Note: the PDK is modified. The flow below ran on ASAP7 with modified .lib files, in which the cells' delays, pin capacitances and power were randomly rescaled. The results are therefore not those of the original ASAP7. The other PDK files (.lef, .gds, wire RC) are unchanged.

**src/rtl/seq_det_ctrl.sv**
```systemverilog
// Round-robin front end that serialises a latched 8-bit word, MSB first, into an
// external 3-ones Moore detector and counts the detector hits for that word.
module seq_det_ctrl (
    input  logic       clk,
    input  logic       rst,
    input  logic [1:0] req,
    input  logic [7:0] data0,
    input  logic [7:0] data1,
    output logic [1:0] gnt,
    output logic       done,
    output logic       owner,
    output logic [3:0] cnt,
    output logic       det_rst,
    output logic       det_x,
    input  logic       det_y
);

    // state | meaning
    // IDLE  | waiting for a request; detector out of reset, det_x low
    // CLR   | grant pulse, detector held in reset
    // SHIFT | eight cycles driving word[7-idx] onto det_x
    // DRAIN | det_x low, collects the detector result for the last bit
    // DONE  | done pulse, cnt/owner valid
    typedef enum logic [2:0] {
        IDLE  = 3'd0,
        CLR   = 3'd1,
        SHIFT = 3'd2,
        DRAIN = 3'd3,
        DONE  = 3'd4
    } state_t;

    state_t     state, state_nx;
    logic [2:0] idx, idx_nx;
    logic [7:0] word, word_nx;
    logic       last, last_nx;
    logic       armed;
    logic       winner;
    logic [3:0] cnt_inc;

    logic [1:0] gnt_nx;
    logic       done_nx;
    logic       owner_nx;
    logic [3:0] cnt_nx;
    logic       det_rst_nx;
    logic       det_x_nx;

    // armed holds off acceptance for one edge after reset so the detector
    // always sees det_rst released on the first clock.
    always_ff @(posedge clk or negedge rst) begin
        if (!rst) begin
            state   <= IDLE;
            idx     <= 3'd0;
            word    <= 8'h00;
            last    <= 1'b1;
            armed   <= 1'b0;
            gnt     <= 2'b00;
            done    <= 1'b0;
            owner   <= 1'b0;
            cnt     <= 4'd0;
            det_rst <= 1'b0;
            det_x   <= 1'b0;
        end else begin
            state   <= state_nx;
            idx     <= idx_nx;
            word    <= word_nx;
            last    <= last_nx;
            armed   <= 1'b1;
            gnt     <= gnt_nx;
            done    <= done_nx;
            owner   <= owner_nx;
            cnt     <= cnt_nx;
            det_rst <= det_rst_nx;
            det_x   <= det_x_nx;
        end
    end

    assign cnt_inc = (cnt == 4'hF) ? cnt : cnt + 4'd1;

    always_comb begin
        state_nx   = state;
        idx_nx     = idx;
        word_nx    = word;
        last_nx    = last;
        owner_nx   = owner;
        cnt_nx     = cnt;
        gnt_nx     = 2'b00;
        done_nx    = 1'b0;
        det_rst_nx = 1'b1;
        det_x_nx   = 1'b0;
        winner     = (req == 2'b11) ? ~last : req[1];

        case (state)
            IDLE: begin
                if (armed && (req != 2'b00)) begin
                    state_nx   = CLR;
                    word_nx    = winner ? data1 : data0;
                    owner_nx   = winner;
                    last_nx    = winner;
                    cnt_nx     = 4'd0;
                    gnt_nx     = winner ? 2'b10 : 2'b01;
                    det_rst_nx = 1'b0;
                end
            end
            CLR: begin
                state_nx = SHIFT;
                idx_nx   = 3'd0;
                det_x_nx = word[7];
            end
            SHIFT: begin
                // det_y in cycle idx reflects bit idx-1; cycle 0 only sees the cleared detector
                if ((idx != 3'd0) && det_y) begin
                    cnt_nx = cnt_inc;
                end
                if (idx == 3'd7) begin
                    state_nx = DRAIN;
                end else begin
                    idx_nx   = idx + 3'd1;
                    det_x_nx = word[3'd6 - idx];
                end
            end
            DRAIN: begin
                if (det_y) begin
                    cnt_nx = cnt_inc;
                end
                state_nx = DONE;
                done_nx  = 1'b1;
            end
            DONE: begin
                state_nx = IDLE;
            end
            default: begin
                state_nx = IDLE;
            end
        endcase
    end

endmodule

```
**config.mk**
```make
export PLATFORM = asap7
export DESIGN_NAME = seq_det_ctrl
export DESIGN_NICKNAME = d
export VERILOG_FILES = /design/src/rtl/seq_det_ctrl.sv
export SDC_FILE = /design/constraint.sdc
export NUM_CORES = 1
export LEC_CHECK = 0
export BUFFER_PORTS_ARGS = -buffer_cell BUFx2_ASAP7_75t_R
export CAP_MARGIN = 0
export CELL_PAD_IN_SITES_DETAIL_PLACEMENT = 0
export CELL_PAD_IN_SITES_GLOBAL_PLACEMENT = 1
export CORE_MARGIN = 0.5
export CORE_UTILIZATION = 48
export CORNER = TC
export DETAILED_ROUTE_END_ITERATION = 10
export GPL_TIMING_DRIVEN = 0
export PLACE_DENSITY = 0.88
export SYNTH_ARGS = -nofsm -noshare
export SYNTH_HDL_FRONTEND = slang
export SYNTH_SLANG_ARGS = --single-unit
export TC_NLDM_LIB_FILES = /design/modified/asap7sc7p5t_AO_RVT_TT_nldm_211120.lib /design/modified/asap7sc7p5t_INVBUF_RVT_TT_nldm_220122.lib /design/modified/asap7sc7p5t_OA_RVT_TT_nldm_211120.lib /design/modified/asap7sc7p5t_SIMPLE_RVT_TT_nldm_211120.lib /design/modified/asap7sc7p5t_SEQ_RVT_TT_nldm_220123.lib
```
**constraint.sdc**
```tcl
# times in ps, capacitances in fF
create_clock -name clk -period 515 [get_ports clk]
set_input_delay 103 -clock clk [delete_from_list [all_inputs] [get_ports clk]]
set_output_delay 103 -clock clk [all_outputs]
set_load 1 [all_outputs]
```
**asap7_excerpts/config.mk**
```make
# Some lines of asap7/config.mk
# A value set with ?= is a default, which the design's own settings replace.
export DONT_USE_CELLS          = *x1p*_ASAP7* *xp*_ASAP7*
export DONT_USE_CELLS          += SDF* ICG*
export PLACE_DENSITY ?= 0.60
export MIN_ROUTING_LAYER       ?= M2
export MIN_CLK_ROUTING_LAYER   ?= M4
export MAX_ROUTING_LAYER       ?= M7
```
**asap7_excerpts/tech.lef**
```lef
# Some lines of asap7/lef/asap7_tech_1x_201209.lef
LAYER M2
  TYPE ROUTING ;
  DIRECTION HORIZONTAL ;
  WIDTH 0.018 ;
  PITCH 0.045 0.036 ;
END M2
LAYER M3
  TYPE ROUTING ;
  DIRECTION VERTICAL ;
  PITCH 0.036 ;
  WIDTH 0.018 ;
END M3
LAYER M4
  TYPE ROUTING ;
  DIRECTION HORIZONTAL ;
  PITCH 0.048 ;
  WIDTH 0.024 ;
END M4
LAYER M5
  TYPE ROUTING ;
  DIRECTION VERTICAL ;
  PITCH 0.048 ;
  WIDTH 0.024 ;
END M5
LAYER M6
  TYPE ROUTING ;
  DIRECTION HORIZONTAL ;
  PITCH 0.064 ;
  WIDTH 0.032 ;
END M6
LAYER M7
  TYPE ROUTING ;
  DIRECTION VERTICAL ;
  PITCH 0.064 ;
  WIDTH 0.032 ;
  TYPE ROUTING ;
  DIRECTION VERTICAL ;
END M7
# Some lines of asap7/lef/asap7sc7p5t_28_R_1x_220121a.lef
SITE asap7sc7p5t
  CLASS CORE ;
  SIZE 0.054 BY 0.270 ;
END asap7sc7p5t
```
**asap7_excerpts/setRC.tcl**
```tcl
# Some lines of asap7/setRC.tcl
# kohm/um and fF/um, for estimates until the routed wires are extracted.
set_layer_rc -layer M2 -resistance 4.62311E-02 -capacitance 1.84542E-01
set_layer_rc -layer M3 -resistance 3.63251E-02 -capacitance 1.53955E-01
set_layer_rc -layer M4 -resistance 2.03083E-02 -capacitance 1.89434E-01
set_layer_rc -layer M5 -resistance 1.93005E-02 -capacitance 1.71593E-01
set_layer_rc -layer M6 -resistance 1.18619E-02 -capacitance 1.76146E-01
set_layer_rc -layer M7 -resistance 1.25311E-02 -capacitance 1.47030E-01
set_wire_rc -signal -resistance 3.23151E-02 -capacitance 1.73323E-01
set_wire_rc -clock -resistance 5.13971E-02 -capacitance 1.44549E-01
```
**asap7_excerpts/modified/cells.lib**
```liberty
/* modified .lib (not the original values) */
/* Excerpt of the modified library that the flow read. Cells: for some kinds of gate, the type with
   the most total area after synthesis of the first run. It also covers part of the worst setup path
   after synthesis of the first run. Some of that path's arcs have their delay table, with only the
   index points near the path's slews and loads. Further tables are examples, with their first few
   index points only. Units and nominal conditions, the same in each file, are given once. Other
   cells, attributes and tables are omitted. */
/* /design/modified/asap7sc7p5t_AO_RVT_TT_nldm_211120.lib (modified) */
library (asap7sc7p5t_AO_RVT_TT_nldm_211120) {
  delay_model : table_lookup;
  capacitive_load_unit (1,ff);
  leakage_power_unit : "1pW";
  time_unit : "1ps";
  voltage_unit : "1V";
  nom_voltage : 0.7;
  lu_table_template (delay_template_7x7_x1) {
    variable_1 : input_net_transition;
    variable_2 : total_output_net_capacitance;
  }
  power_lut_template (power_template_7x7_x1) {
    variable_1 : input_transition_time;
    variable_2 : total_output_net_capacitance;
  }
  cell (AO21x1_ASAP7_75t_R) {
    area : 0.08748;
    leakage_power () {
      value : 92.2131;
    }
    pin (Y) {
      direction : output;
      function : "(A1 * A2) + (B)";
      max_capacitance : 46.08;
      internal_power () {
        related_pin : "B";
        when : "(!A1 * !A2)";
        rise_power (power_template_7x7_x1) {
          index_1 ("5, 10");
          index_2 ("0.72, 1.44");
          values ( \
            "0.131394, 0.136664", \
            "0.125986, 0.130958" \
          );
        }
      }
    }
    pin (A1) {
      direction : input;
      capacitance : 0.644989;
    }
    pin (A2) {
      direction : input;
      capacitance : 0.661223;
    }
    pin (B) {
      direction : input;
      capacitance : 0.662055;
    }
  }
  cell (AO21x2_ASAP7_75t_R) {
    area : 0.10206;
    pin (Y) {
      direction : output;
      function : "(A1 * A2) + (B)";
      max_capacitance : 92.16;
      timing () {
        related_pin : "A2";
        timing_sense : positive_unate;
        timing_type : combinational;
        cell_rise (delay_template_7x7_x1) {
          index_1 ("40, 80");
          index_2 ("1.44, 2.88, 5.76");
          values ( \
            "42.3213, 47.5152, 56.4491", \
            "52.1837, 57.4708, 66.4861" \
          );
        }
      }
    }
    pin (A1) {
      direction : input;
      capacitance : 0.645353;
    }
    pin (A2) {
      direction : input;
      capacitance : 0.663288;
    }
    pin (B) {
      direction : input;
      capacitance : 0.664037;
    }
  }
}
/* /design/modified/asap7sc7p5t_INVBUF_RVT_TT_nldm_220122.lib (modified) */
library (asap7sc7p5t_INVBUF_RVT_TT_nldm_211120) {
  lu_table_template (delay_template_7x7_x1) {
    variable_1 : input_net_transition;
    variable_2 : total_output_net_capacitance;
  }
  cell (BUFx6f_ASAP7_75t_R) {
    area : 0.1458;
    leakage_power () {
      value : 667.113;
    }
    pin (Y) {
      direction : output;
      function : "A";
      max_capacitance : 184.32;
      timing () {
        related_pin : "A";
        timing_sense : positive_unate;
        timing_type : combinational;
        cell_rise (delay_template_7x7_x1) {
          index_1 ("5, 10, 20");
          index_2 ("2.88, 5.76");
          values ( \
            "20.5645, 23.9546", \
            "22.9879, 26.371", \
            "27.6157, 30.9851" \
          );
        }
      }
    }
    pin (A) {
      direction : input;
      capacitance : 1.69605;
    }
  }
  cell (INVx1_ASAP7_75t_R) {
    area : 0.04374;
    leakage_power () {
      value : 62.9253;
    }
    pin (Y) {
      direction : output;
      function : "!A";
      max_capacitance : 46.08;
      timing () {
        related_pin : "A";
        timing_sense : negative_unate;
        timing_type : combinational;
        cell_rise (delay_template_7x7_x1) {
          index_1 ("5, 10, 20");
          index_2 ("0.72, 1.44");
          values ( \
            "10.637, 15.1555", \
            "13.397, 17.8885", \
            "17.8535, 23.5136" \
          );
        }
      }
    }
    pin (A) {
      direction : input;
      capacitance : 0.663323;
    }
  }
}
/* /design/modified/asap7sc7p5t_OA_RVT_TT_nldm_211120.lib (modified) */
library (asap7sc7p5t_OA_RVT_TT_nldm_211120) {
  lu_table_template (delay_template_7x7_x1) {
    variable_1 : input_net_transition;
    variable_2 : total_output_net_capacitance;
  }
  power_lut_template (power_template_7x7_x1) {
    variable_1 : input_transition_time;
    variable_2 : total_output_net_capacitance;
  }
  cell (OA211x2_ASAP7_75t_R) {
    area : 0.11664;
    leakage_power () {
      value : 258.267;
    }
    pin (Y) {
      direction : output;
      function : "(A1 * B * C) + (A2 * B * C)";
      max_capacitance : 92.16;
      timing () {
        related_pin : "A1";
        timing_sense : positive_unate;
        timing_type : combinational;
        cell_rise (delay_template_7x7_x1) {
          index_1 ("5, 10");
          index_2 ("1.44, 2.88");
          values ( \
            "30.9985, 35.9318", \
            "32.6588, 37.5983" \
          );
        }
      }
      internal_power () {
        related_pin : "C";
        when : "(!A1 * A2 * B)";
        rise_power (power_template_7x7_x1) {
          index_1 ("5, 10");
          index_2 ("1.44, 2.88, 5.76");
          values ( \
            "0.14961, 0.154524, 0.160803", \
            "0.148043, 0.153068, 0.159778" \
          );
        }
      }
    }
    pin (A1) {
      direction : input;
      capacitance : 0.668686;
    }
    pin (A2) {
      direction : input;
      capacitance : 0.708164;
    }
    pin (B) {
      direction : input;
      capacitance : 0.539522;
    }
    pin (C) {
      direction : input;
      capacitance : 0.554102;
    }
  }
}
/* /design/modified/asap7sc7p5t_SIMPLE_RVT_TT_nldm_211120.lib (modified) */
library (asap7sc7p5t_SIMPLE_RVT_TT_nldm_211120) {
  lu_table_template (delay_template_7x7_x1) {
    variable_1 : input_net_transition;
    variable_2 : total_output_net_capacitance;
  }
  cell (AND3x1_ASAP7_75t_R) {
    area : 0.08748;
    leakage_power () {
      value : 76.5776;
    }
    pin (Y) {
      direction : output;
      function : "(A * B * C)";
      max_capacitance : 46.08;
      timing () {
        related_pin : "A";
        timing_sense : positive_unate;
        timing_type : combinational;
        cell_rise (delay_template_7x7_x1) {
          index_1 ("5, 10");
          index_2 ("0.72, 1.44");
          values ( \
            "23.2174, 27.2267", \
            "24.5909, 28.6504" \
          );
        }
      }
    }
    pin (A) {
      direction : input;
      capacitance : 0.583857;
    }
    pin (B) {
      direction : input;
      capacitance : 0.547485;
    }
    pin (C) {
      direction : input;
      capacitance : 0.546767;
    }
  }
  cell (NAND2x1_ASAP7_75t_R) {
    area : 0.08748;
    leakage_power () {
      value : 139.59;
    }
    pin (Y) {
      direction : output;
      function : "(!A) + (!B)";
      max_capacitance : 46.08;
      timing () {
        related_pin : "B";
        timing_sense : negative_unate;
        timing_type : combinational;
        cell_fall (delay_template_7x7_x1) {
          index_1 ("40, 80, 160");
          index_2 ("1.44, 2.88, 5.76, 11.52");
          values ( \
            "18.4201, 25.2521, 35.7026, 53.7752", \
            "23.3128, 32.7222, 46.9257, 68.4608", \
            "29.0165, 41.9271, 61.3757, 89.8804" \
          );
        }
      }
    }
    pin (A) {
      direction : input;
      capacitance : 1.33675;
    }
    pin (B) {
      direction : input;
      capacitance : 1.33695;
    }
  }
  cell (NAND3x1_ASAP7_75t_R) {
    area : 0.16038;
    pin (Y) {
      direction : output;
      function : "(!A) + (!B) + (!C)";
      max_capacitance : 46.08;
      timing () {
        related_pin : "C";
        timing_sense : negative_unate;
        timing_type : combinational;
        cell_rise (delay_template_7x7_x1) {
          index_1 ("10, 20, 40, 80");
          index_2 ("1.44, 2.88");
          values ( \
            "20.7987, 27.2485", \
            "24.6767, 31.2065", \
            "32.8179, 39.407", \
            "45.2699, 54.0358" \
          );
        }
      }
    }
    pin (A) {
      direction : input;
      capacitance : 1.74633;
    }
    pin (B) {
      direction : input;
      capacitance : 1.70145;
    }
    pin (C) {
      direction : input;
      capacitance : 1.6308;
    }
  }
  cell (NOR3x1_ASAP7_75t_R) {
    area : 0.16038;
    leakage_power () {
      value : 83.3805;
    }
    pin (Y) {
      direction : output;
      function : "(!A * !B * !C)";
      max_capacitance : 46.08;
      timing () {
        related_pin : "A";
        timing_sense : negative_unate;
        timing_type : combinational;
        cell_rise (delay_template_7x7_x1) {
          index_1 ("5, 10");
          index_2 ("0.72, 1.44");
          values ( \
            "8.70518, 11.5435", \
            "9.98459, 12.9017" \
          );
        }
      }
    }
    pin (A) {
      direction : input;
      capacitance : 1.65796;
    }
    pin (B) {
      direction : input;
      capacitance : 1.61054;
    }
    pin (C) {
      direction : input;
      capacitance : 1.55635;
    }
  }
  cell (OR3x1_ASAP7_75t_R) {
    area : 0.08748;
    leakage_power () {
      value : 122.495;
    }
    pin (Y) {
      direction : output;
      function : "(A) + (B) + (C)";
      max_capacitance : 46.08;
    }
    pin (A) {
      direction : input;
      capacitance : 0.632915;
    }
    pin (B) {
      direction : input;
      capacitance : 0.591776;
    }
    pin (C) {
      direction : input;
      capacitance : 0.592082;
    }
  }
  cell (OR5x2_ASAP7_75t_R) {
    area : 0.13122;
    pin (Y) {
      direction : output;
      function : "(A) + (B) + (C) + (D) + (E)";
      max_capacitance : 92.16;
      timing () {
        related_pin : "E";
        timing_sense : positive_unate;
        timing_type : combinational;
        cell_fall (delay_template_7x7_x1) {
          index_1 ("40, 80");
          index_2 ("1.44, 2.88, 5.76, 11.52");
          values ( \
            "67.4919, 73.1702, 82.0258, 96.1455", \
            "73.2384, 78.9216, 87.8673, 102.016" \
          );
        }
      }
    }
    pin (A) {
      direction : input;
      capacitance : 0.553302;
    }
    pin (B) {
      direction : input;
      capacitance : 0.502341;
    }
    pin (C) {
      direction : input;
      capacitance : 0.500368;
    }
    pin (D) {
      direction : input;
      capacitance : 0.501993;
    }
    pin (E) {
      direction : input;
      capacitance : 0.541627;
    }
  }
  cell (TIEHIx1_ASAP7_75t_R) {
    area : 0.04374;
    leakage_power () {
      value : 0.973285;
    }
    pin (H) {
      direction : output;
      function : "1";
    }
  }
  cell (XOR2x2_ASAP7_75t_R) {
    area : 0.16038;
    leakage_power () {
      value : 236.902;
    }
    pin (Y) {
      direction : output;
      function : "(A * !B) + (!A * B)";
      max_capacitance : 92.16;
      timing () {
        related_pin : "A";
        timing_sense : positive_unate;
        timing_type : combinational;
        when : "!B";
        cell_rise (delay_template_7x7_x1) {
          index_1 ("5, 10, 20");
          index_2 ("1.44, 2.88, 5.76");
          values ( \
            "21.0536, 24.6241, 30.7435", \
            "22.1561, 25.7242, 31.8435", \
            "24.2004, 27.7519, 33.8499" \
          );
        }
      }
    }
    pin (A) {
      direction : input;
      capacitance : 1.2155;
    }
    pin (B) {
      direction : input;
      capacitance : 1.28308;
    }
  }
}
/* /design/modified/asap7sc7p5t_SEQ_RVT_TT_nldm_220123.lib (modified) */
library (asap7sc7p5t_SEQ_RVT_TT_nldm_220123) {
  lu_table_template (delay_template_7x7) {
    variable_1 : input_net_transition;
    variable_2 : total_output_net_capacitance;
  }
  power_lut_template (passive_power_template_7x1) {
    variable_1 : input_transition_time;
  }
  cell (DFFASRHQNx1_ASAP7_75t_R) {
    area : 0.37908;
    leakage_power () {
      value : 438.604;
    }
    pin (QN) {
      direction : output;
      function : "IQN";
      max_capacitance : 46.08;
      timing () {
        related_pin : "CLK";
        timing_sense : non_unate;
        timing_type : rising_edge;
        cell_rise (delay_template_7x7) {
          index_1 ("5, 10");
          index_2 ("2.88, 5.76, 11.52, 23.04");
          values ( \
            "109.853, 133.694, 174.724, 252.471", \
            "112.774, 136.617, 177.648, 255.393" \
          );
        }
      }
    }
    pin (CLK) {
      direction : input;
      capacitance : 0.555479;
      internal_power () {
        when : "(!D * !RESETN * !SETN * !QN)";
        rise_power (passive_power_template_7x1) {
          index_1 ("5, 10");
          values ( \
            "0.218951, 0.216569" \
          );
        }
      }
    }
    pin (D) {
      direction : input;
      capacitance : 0.674015;
    }
    pin (RESETN) {
      direction : input;
      capacitance : 0.887748;
    }
    pin (SETN) {
      direction : input;
      capacitance : 1.29534;
    }
    ff (IQN,IQNN) {
      clear : "!SETN";
      clocked_on : "CLK";
      next_state : "!D";
      preset : "!RESETN";
    }
  }
}
```
Results with the modified .lib:
Use of the excerpt's cells after synthesis of the first run
instances and area
  library cell                   number  area (um2)
  DFFASRHQNx1                    26      9.856
  OA211x2                        11      1.283
  AO21x1                         12      1.050
  NAND2x1                        12      1.050
  INVx1                          19      0.831
  BUFx6f                         4       0.583
  NAND3x1                        3       0.481
  AND3x1                         5       0.437
  OR3x1                          4       0.350
  AO21x2                         2       0.204
  NOR3x1                         1       0.160
  XOR2x2                         1       0.160
  OR5x2                          1       0.131
  TIEHIx1                        1       0.044
  types not in the excerpt (18)  44      4.461
  all cells                      146     21.083

Worst setup path after synthesis of the first run, arc by arc
No wires, ideal clock.

launch
  kind = reg2reg
  clock arrival at the launching flip-flop = 0.0 ps

arc by arc
  library cell  arc        edge in and out  input slew (ps)  fanout  load (fF)  arc delay (ps)  arrival at the output (ps)
  DFFASRHQNx1   CLK to QN  rise to rise     0.0              7       6.10       133.2           133.2
  NAND2x1       B to Y     rise to fall     111.5            5       3.85       41.9            175.0
  OR5x2         E to Y     fall to fall     52.1             5       3.57       77.0            252.1
  NAND3x1       C to Y     fall to rise     30.8             3       2.44       33.7            285.7
  AO21x2        A2 to Y    rise to rise     40.5             1       0.67       39.7            325.4

end of the path
  arrival = 325.4 ps
  required time = 476.8 ps
  path slack = 151.4 ps

Results with the modified .lib:
==> out/summary.txt, run 1 <==
Pins Over Slew Limit: 0
number of rows in the core area: 24
number of detailed-routing iterations run before antenna repair: 2
initial core utilization: 0.498
share of post-route cells with drive strength above 1: 0.388
async set or reset register ratio after synthesis: 1.00
area share of the largest cell type after synthesis: 0.467
Horiz. Die Dim: 7.63 um
final worst-path setup slack: 68.0 ps
setup slack after placement: 130 ps
Total Die Area: 58.2 um2
mean number of vias per cell: 5.84
RSZ-0062 raised after global routing: no
Slowest-stage cell, CP: DFFASRHQNx1_ASAP7_75t_R
Worst-Skew Late Latency: 80 ps
CTS Root Buffer Type: BUFx2_ASAP7_75t_R
share of the synthesized area in compound gates (AO/OA/AOI/OAI): 0.232
CP arrival: 344 ps
Most used DFF post-synth: DFFASRHQNx1_ASAP7_75t_R
critical path startpoint category: flip-flop
Final Hold Fails: 0
DRC Markers: 0
number of buffers inserted during clock tree synthesis: 3
final weighted congestion of routability-driven global placement: 0.490
Total Negative Setup Slacks: 0 ps
maximum buffer depth of the clock tree: 2
hold crit path type: in2async
count of max-cap constraint violations: 0
wire length of the first global-routing pass: 589 um
register-to-register setup slack: 121 ps
quantity of gates resized following cts: 0
post-synthesis cell type count: 32
number of vias after detailed routing: 1484
origin of the critical flop-to-flop path: state[2]
number of violations reported at the end of detailed-routing iteration 0: 16
count of clock tree sinks: 26
chain of cells forming the critical path: INVx1, BUFx2
clock skew after layout: 8.52 ps
final global-route overflow total: 0
result of the run: complete, no violations
synthesized-area fraction occupied by adder cells: 0
top area cells in the synthesized netlist: DFFASRHQNx1_ASAP7_75t_R (47%), OA211x2_ASAP7_75t_R (6.1%), OA21x2_ASAP7_75t_R (5.3%)
Req. time, crit path: 412 ps
area growth from synthesis to layout: 23.9%
Ant. Diodes: 0
maximum ir drop on the vdd rail: 2220 uV
input/output buffers: 30
setup violation total in the final timing report: 0
number of nets still failing antenna checks after routing: 0
wire per inst: 1.31 um
Critical Path Start: cnt[0]
number of levels the H-tree was split into: 1
leak pwr: 23.8 nW
post-synth design cell area: 21.1 um2
CP delay by family, top: flip-flops
logic depth of the worst register-to-register path: 4
CTS tree: done
xor/xnor cell area share of the yosys netlist: 0.00761
commonest cells in the netlist: DFFASRHQNx1_ASAP7_75t_R (26), INVx1_ASAP7_75t_R (19), AO21x1_ASAP7_75t_R (12), NAND2x1_ASAP7_75t_R (12)
capture point of the worst reg-to-reg path: cnt[0]
number of cells produced by synthesis: 146
area of the placeable core: 42.3 um2
total track usage: 0.0775
share of the clock period used by the worst path after layout: 0.868
FILL cells: 248
maximum fanout encountered on the critical timing path: 6
largest family of logic cells by synthesized area: compound AO/OA/AOI/OAI gates
total detailed-routing wirelength: 333 um
simple-gate portion of the synthesized area: 0.203
CP Depth: 2
Mapped Avg Cell Area: 0.144 um2
fraction of the yosys area taken by sequential cells: 0.467
largest net degree at the start of global routing: 27
vias in the first global route: 1450
cell type with the highest aggregate area in the netlist: DFFASRHQNx1_ASAP7_75t_R
ports placed on the boundary: 31
count of warnings emitted by yosys: 1
sort of element at the end of the critical path: output port
achievable frequency: 2240 MHz
number of nets in the layout: 228
most frequently used cell type in the post-synthesis netlist: DFFASRHQNx1_ASAP7_75t_R
classification of the worst setup path: reg2out
placed wire-length estimate: 268 um
Slew @ Worst Pin: 185 ps
setup repair bufs after CTS: 0
crit path time final: 447 ps
Die Span Y: 7.63 um
capturing element of the worst setup path: cnt[0]
clock-pin transition on the worst setup and hold timing paths: 72 ps
remaining max-slew budget at the tightest pin: 0.422
power density cells: 11400 mW/mm2
# hold bufs at CTS: 0
highest cell delay on the worst timing path: 169 ps
buffer and inverter count on the worst path: 2
Synth Register Bits: 26
[registers in the layout (all words and copies together) (netlist names)]
signal / flops
cnt: 4
det_rst: 1
word: 8
det_x: 1
idx: 3
owner: 1
state: 3
done: 1
armed: 1
last: 1
gnt: 2
[routing by layer]
layer / track usage / vias up / wire, um / share of wire
M1: - / 597 / - / -
M2: 0.169 / 817 / 135 / 0.41
M3: 0.170 / 58 / 175 / 0.53
M4: 0.0173 / 12 / 16 / 0.048
M5: 0.0174 / 0 / 5 / 0.015
M6: 0 / 0 / 0 / 0
M7: 0 / - / 0 / 0
[logic make-up after synthesis]
group | count (synthesis)
xor gates and xnor gates | 1
other | 1
DFF | 26
buffers and inverters | 30
and+or+nand+nor | 42
AOI/OAI and AO/OA | 46
[power by group]
group / internal [mW] / switching [mW] / leakage [nW]
Clock: 0.00688 / 0.0215 / 0.459
Sequential: 0.0735 / 0.0282 / 6.77
Combinational: 0.0833 / 0.0850 / 16.6
Total: 0.164 / 0.135 / 23.8
[placed cells by master (no fill, tap or decap), types with 2 or more instances in the layout]
cell / n
AO21x2_ASAP7_75t_R: 2
OA21x2_ASAP7_75t_R: 11
INVx1_ASAP7_75t_R: 19
NAND2x1_ASAP7_75t_R: 12
TIEHIx1_ASAP7_75t_R: 27
OR2x2_ASAP7_75t_R: 2
OR4x1_ASAP7_75t_R: 2
BUFx6f_ASAP7_75t_R: 4
AND2x2_ASAP7_75t_R: 3
BUFx2_ASAP7_75t_R: 34
OR3x1_ASAP7_75t_R: 4
DFFASRHQNx1_ASAP7_75t_R: 26
OAI21x1_ASAP7_75t_R: 6
AND4x1_ASAP7_75t_R: 3
OA211x2_ASAP7_75t_R: 11
INVx2_ASAP7_75t_R: 5
AND5x1_ASAP7_75t_R: 2
AO21x1_ASAP7_75t_R: 12
NAND3x1_ASAP7_75t_R: 3
AND3x1_ASAP7_75t_R: 5
[worst min path at each step]
stage | start | endpoint
final | rst | idx[2]
after global routing | rst | word[2]
after CTS | rst | idx[2]
after detailed placement | owner | owner
after global placement | owner | owner
after floorplan | rst | last
[per-stage QoR]
stage | cell area (um2) | util | hold WS [ps] | total power [mW] | std cells
2_1_floorplan | 22.2 | - | 57.9 | 0.246 | 172
3_3_place_gp | 25.8 | 0.610 | 97.7 | 0.269 | 250
3_5_place_dp | 25.8 | 0.610 | 101 | 0.272 | 250
4_1_cts | 26.1 | 0.617 | 17.4 | 0.300 | 254
5_1_grt | 26.1 | 0.617 | 16.1 | 0.311 | 254
6_report | 26.1 | 0.617 | 19.3 | 0.298 | 254
[final cells by class]
type	instances	area [um2]	area share
flip-flops and latches	26	9.86	0.377
repair buffers	30	2.19	0.0838
multi-input cells	89	9.32	0.357
clock buffers	3	0.219	0.00838
inverters	24	1.12	0.0430
well taps	48	1.40	0.0536
tie cells	27	1.18	0.0452
clock inverters	1	0.0875	0.00335
plain buffers	6	0.744	0.0285
Power figures use the tool's default switching activity.
==> inputs of run 2 (changes only) <==
==> constraint.sdc (replaced) <==
# times in ps, capacitances in fF
create_clock -name clk -period 525 [get_ports clk]
set_input_delay 52.5 -clock clk [delete_from_list [all_inputs] [get_ports clk]]
set_output_delay 52.5 -clock clk [all_outputs]
set_load 1 [all_outputs]
Results with the modified .lib:
==> out/summary.txt, run 2 (synthesized netlist as in run 1, its figures left out) <==
result of the run: complete, no violations
hold crit path type: in2async
combinational fraction of design power: 0.567 (+0.003)
largest net degree at the start of global routing: 26 (-3.7%)
M4 global-route usage: 0.0173 (unchanged)
count of clock tree sinks: 26 (unchanged)
remaining max-slew budget at the tightest pin: 0.450 (+0.0280)
leak pwr: 25.3 nW (+6.1%)
ports placed on the boundary: 31 (unchanged)
mean number of vias per cell: 5.75 (-1.6%)
total track usage: 0.0809 (+0.00338)
switching portion of total power: 0.451 (about the same)
Horiz. Die Dim: 7.63 um (unchanged)
maximum buffer depth of the clock tree: 2 (unchanged)
CTS Root Buffer Type: BUFx2_ASAP7_75t_R
Net Switching: 133 uW (-1.3%)
placed wire-length estimate: 268 um (unchanged)
final global-route overflow total: 0 (unchanged)
share of post-route cells with drive strength above 1: 0.425 (+0.0363)
total detailed-routing wirelength: 355 um (+6.6%)
input/output buffers: 30 (unchanged)
leading registers by flop count: word x8, cnt x4
Worst-Skew Late Latency: 80 ps (about the same)
max FFs per register: 8 (unchanged)
CP arrival: 344 ps (about the same)
share of the clock period used by the worst path after layout: 0.755
wire length of the first global-routing pass: 609 um (+3.4%)
final weighted congestion of routability-driven global placement: 0.490 (unchanged)
number of levels the H-tree was split into: 1 (unchanged)
maximum ir drop on the vdd rail: 2180 uV (-1.5%)
setup repair bufs after CTS: 0 (unchanged)
area growth from synthesis to layout: 28.4%
Final Hold Fails: 0 (unchanged)
count of max-cap constraint violations: 0 (unchanged)
power density cells: 10900 mW/mm2 (-4.7%)
Total Die Area: 58.2 um2 (unchanged)
Pins Over Slew Limit: 0 (unchanged)
register-to-register setup slack: 131 ps (+10 ps)
sort of element at the end of the critical path: output port
top register by number of flip-flops: word
area of the placeable core: 42.3 um2 (unchanged)
clock-pin transition on the worst setup and hold timing paths: 72 ps (about the same)
setup violation total in the final timing report: 0 (unchanged)
internal power contribution: 162 uW (-1.2%)
share of power burned in the clock network: 0.095 (about the same)
crit path time final: 396 ps
number of vias after detailed routing: 1535 (+3.4%)
classification of the worst setup path: reg2out
Die Span Y: 7.63 um (unchanged)
Ant. Diodes: 0 (unchanged)
Req. time, crit path: 473 ps (+60 ps)
DRC Markers: 0 (unchanged)
GRT M3 Usage: 0.179 (+0.00838)
number of violations reported at the end of detailed-routing iteration 0: 15 (-1)
critical path startpoint category: flip-flop
wire per inst: 1.33 um (+1.4%)
vias in the first global route: 1486 (+2.5%)
Slew @ Worst Pin: 176 ps (-8.97 ps)
sequential cell fraction of total power: 0.339 (-0.002)
clock skew after layout: 8.23 ps (-0.286 ps)
FILL cells: 247 (-0.40%)
M2 track demand over resource in global routing: 0.177 (+0.00767)
number of rows in the core area: 24 (unchanged)
number of detailed-routing iterations run before antenna repair: 3 (+1)
RSZ-0062 raised after global routing: no
most frequent cells in the layout: BUFx2_ASAP7_75t_R (47), TIEHIx1_ASAP7_75t_R (27), DFFASRHQNx1_ASAP7_75t_R (26), INVx1_ASAP7_75t_R (19)
overall power consumption: 295 uW (-1.2%)
maximum fanout encountered on the critical timing path: 6 (unchanged)
number of buffers inserted during clock tree synthesis: 3 (unchanged)
global route hottest layer: M3
quantity of gates resized following cts: 0 (unchanged)
achievable frequency: 2520 MHz
CTS tree: done
commonest non-fill, non-tap cell in the layout: BUFx2_ASAP7_75t_R
Total Negative Setup Slacks: 0 ps (unchanged)
number of nets in the layout: 241 (+5.7%)
initial core utilization: 0.498 (unchanged)
number of nets still failing antenna checks after routing: 0 (unchanged)
[run 2: cell count changes in the layout (fill, tap and decap cells not counted), sizes merged]
| cell | previous run | this run |
|---|---|---|
| BUF | 39 | 52 |
[run 2: final timing paths]
check                          from      to  cells past startpoint
setup / recovery             cnt[0]  cnt[0]                      2
hold / removal                  rst    last                      4
setup reg to reg           state[2]  cnt[0]                      4
hold reg to reg               owner   owner                      1
max in group asynchronous       rst  cnt[3]                      5
min in group clk             req[1]  gnt[0]                      3
[run 2: power by group through the flow]
| stage | sequential [mW] | clock [mW] | combinational (mW) |
|---|---|---|---|
| 2_1_floorplan | 0.0985 | 0 | 0.143 |
| 3_3_place_gp | 0.101 | 0 | 0.163 |
| 3_5_place_dp | 0.102 | 0 | 0.165 |
| 4_1_cts | 0.100 | 0.0285 | 0.167 |
| 5_1_grt | 0.102 | 0.0300 | 0.175 |
| 6_report | 0.0998 | 0.0279 | 0.167 |
[run 2: routing by layer]
metal / up-vias / part of all wire / routed length, um
M1: 623 / - / -
M2: 839 / 0.38 / 135
M3: 61 / 0.54 / 192
M4: 12 / 0.062 / 22
M5: 0 / 0.014 / 5
M6: 0 / 0 / 0
M7: - / 0 / 0
[run 2: timing repair]
action                                  CTS  global route
endpoints found under the setup margin    0             0
hold buffers                              7             6
endpoints found under the hold margin    28             6
[run 2: final cells by class]
| cell class | count | area, um2 | share of cell area |
|---|---|---|---|
| flip-flops and latches | 26 | 9.86 | 0.364 |
| multi-input cells | 89 | 9.32 | 0.344 |
| repair buffers | 43 | 3.13 | 0.116 |
| well taps | 48 | 1.40 | 0.0517 |
| tie cells | 27 | 1.18 | 0.0436 |
| inverters | 24 | 1.12 | 0.0415 |
| plain buffers | 6 | 0.744 | 0.0275 |
| clock buffers | 3 | 0.219 | 0.00808 |
| clock inverters | 1 | 0.0875 | 0.00323 |
[run 2: metrics by stage]
stage | setup WS (ps) | instance area [um2] | instances | hold slack [ps] | utilization
CTS | 130 | 26.6 | 261 | 0.354 | 0.629
global route | 116 | 27.1 | 267 | 5.84 | 0.639
floorplan | 161 | 22.2 | 172 | 7.43 | -
finish | 129 | 27.1 | 267 | 4.90 | 0.639
global placement | 146 | 25.8 | 250 | 70.8 | 0.610
detailed placement | 140 | 25.8 | 250 | 71.5 | 0.610
[run 2: worst max-delay path: stages (launching register included)]
cell and delay (ps):
DFFASRHQNx1_ASAP7_75t_R 169, INVx1_ASAP7_75t_R 52, BUFx2_ASAP7_75t_R 43
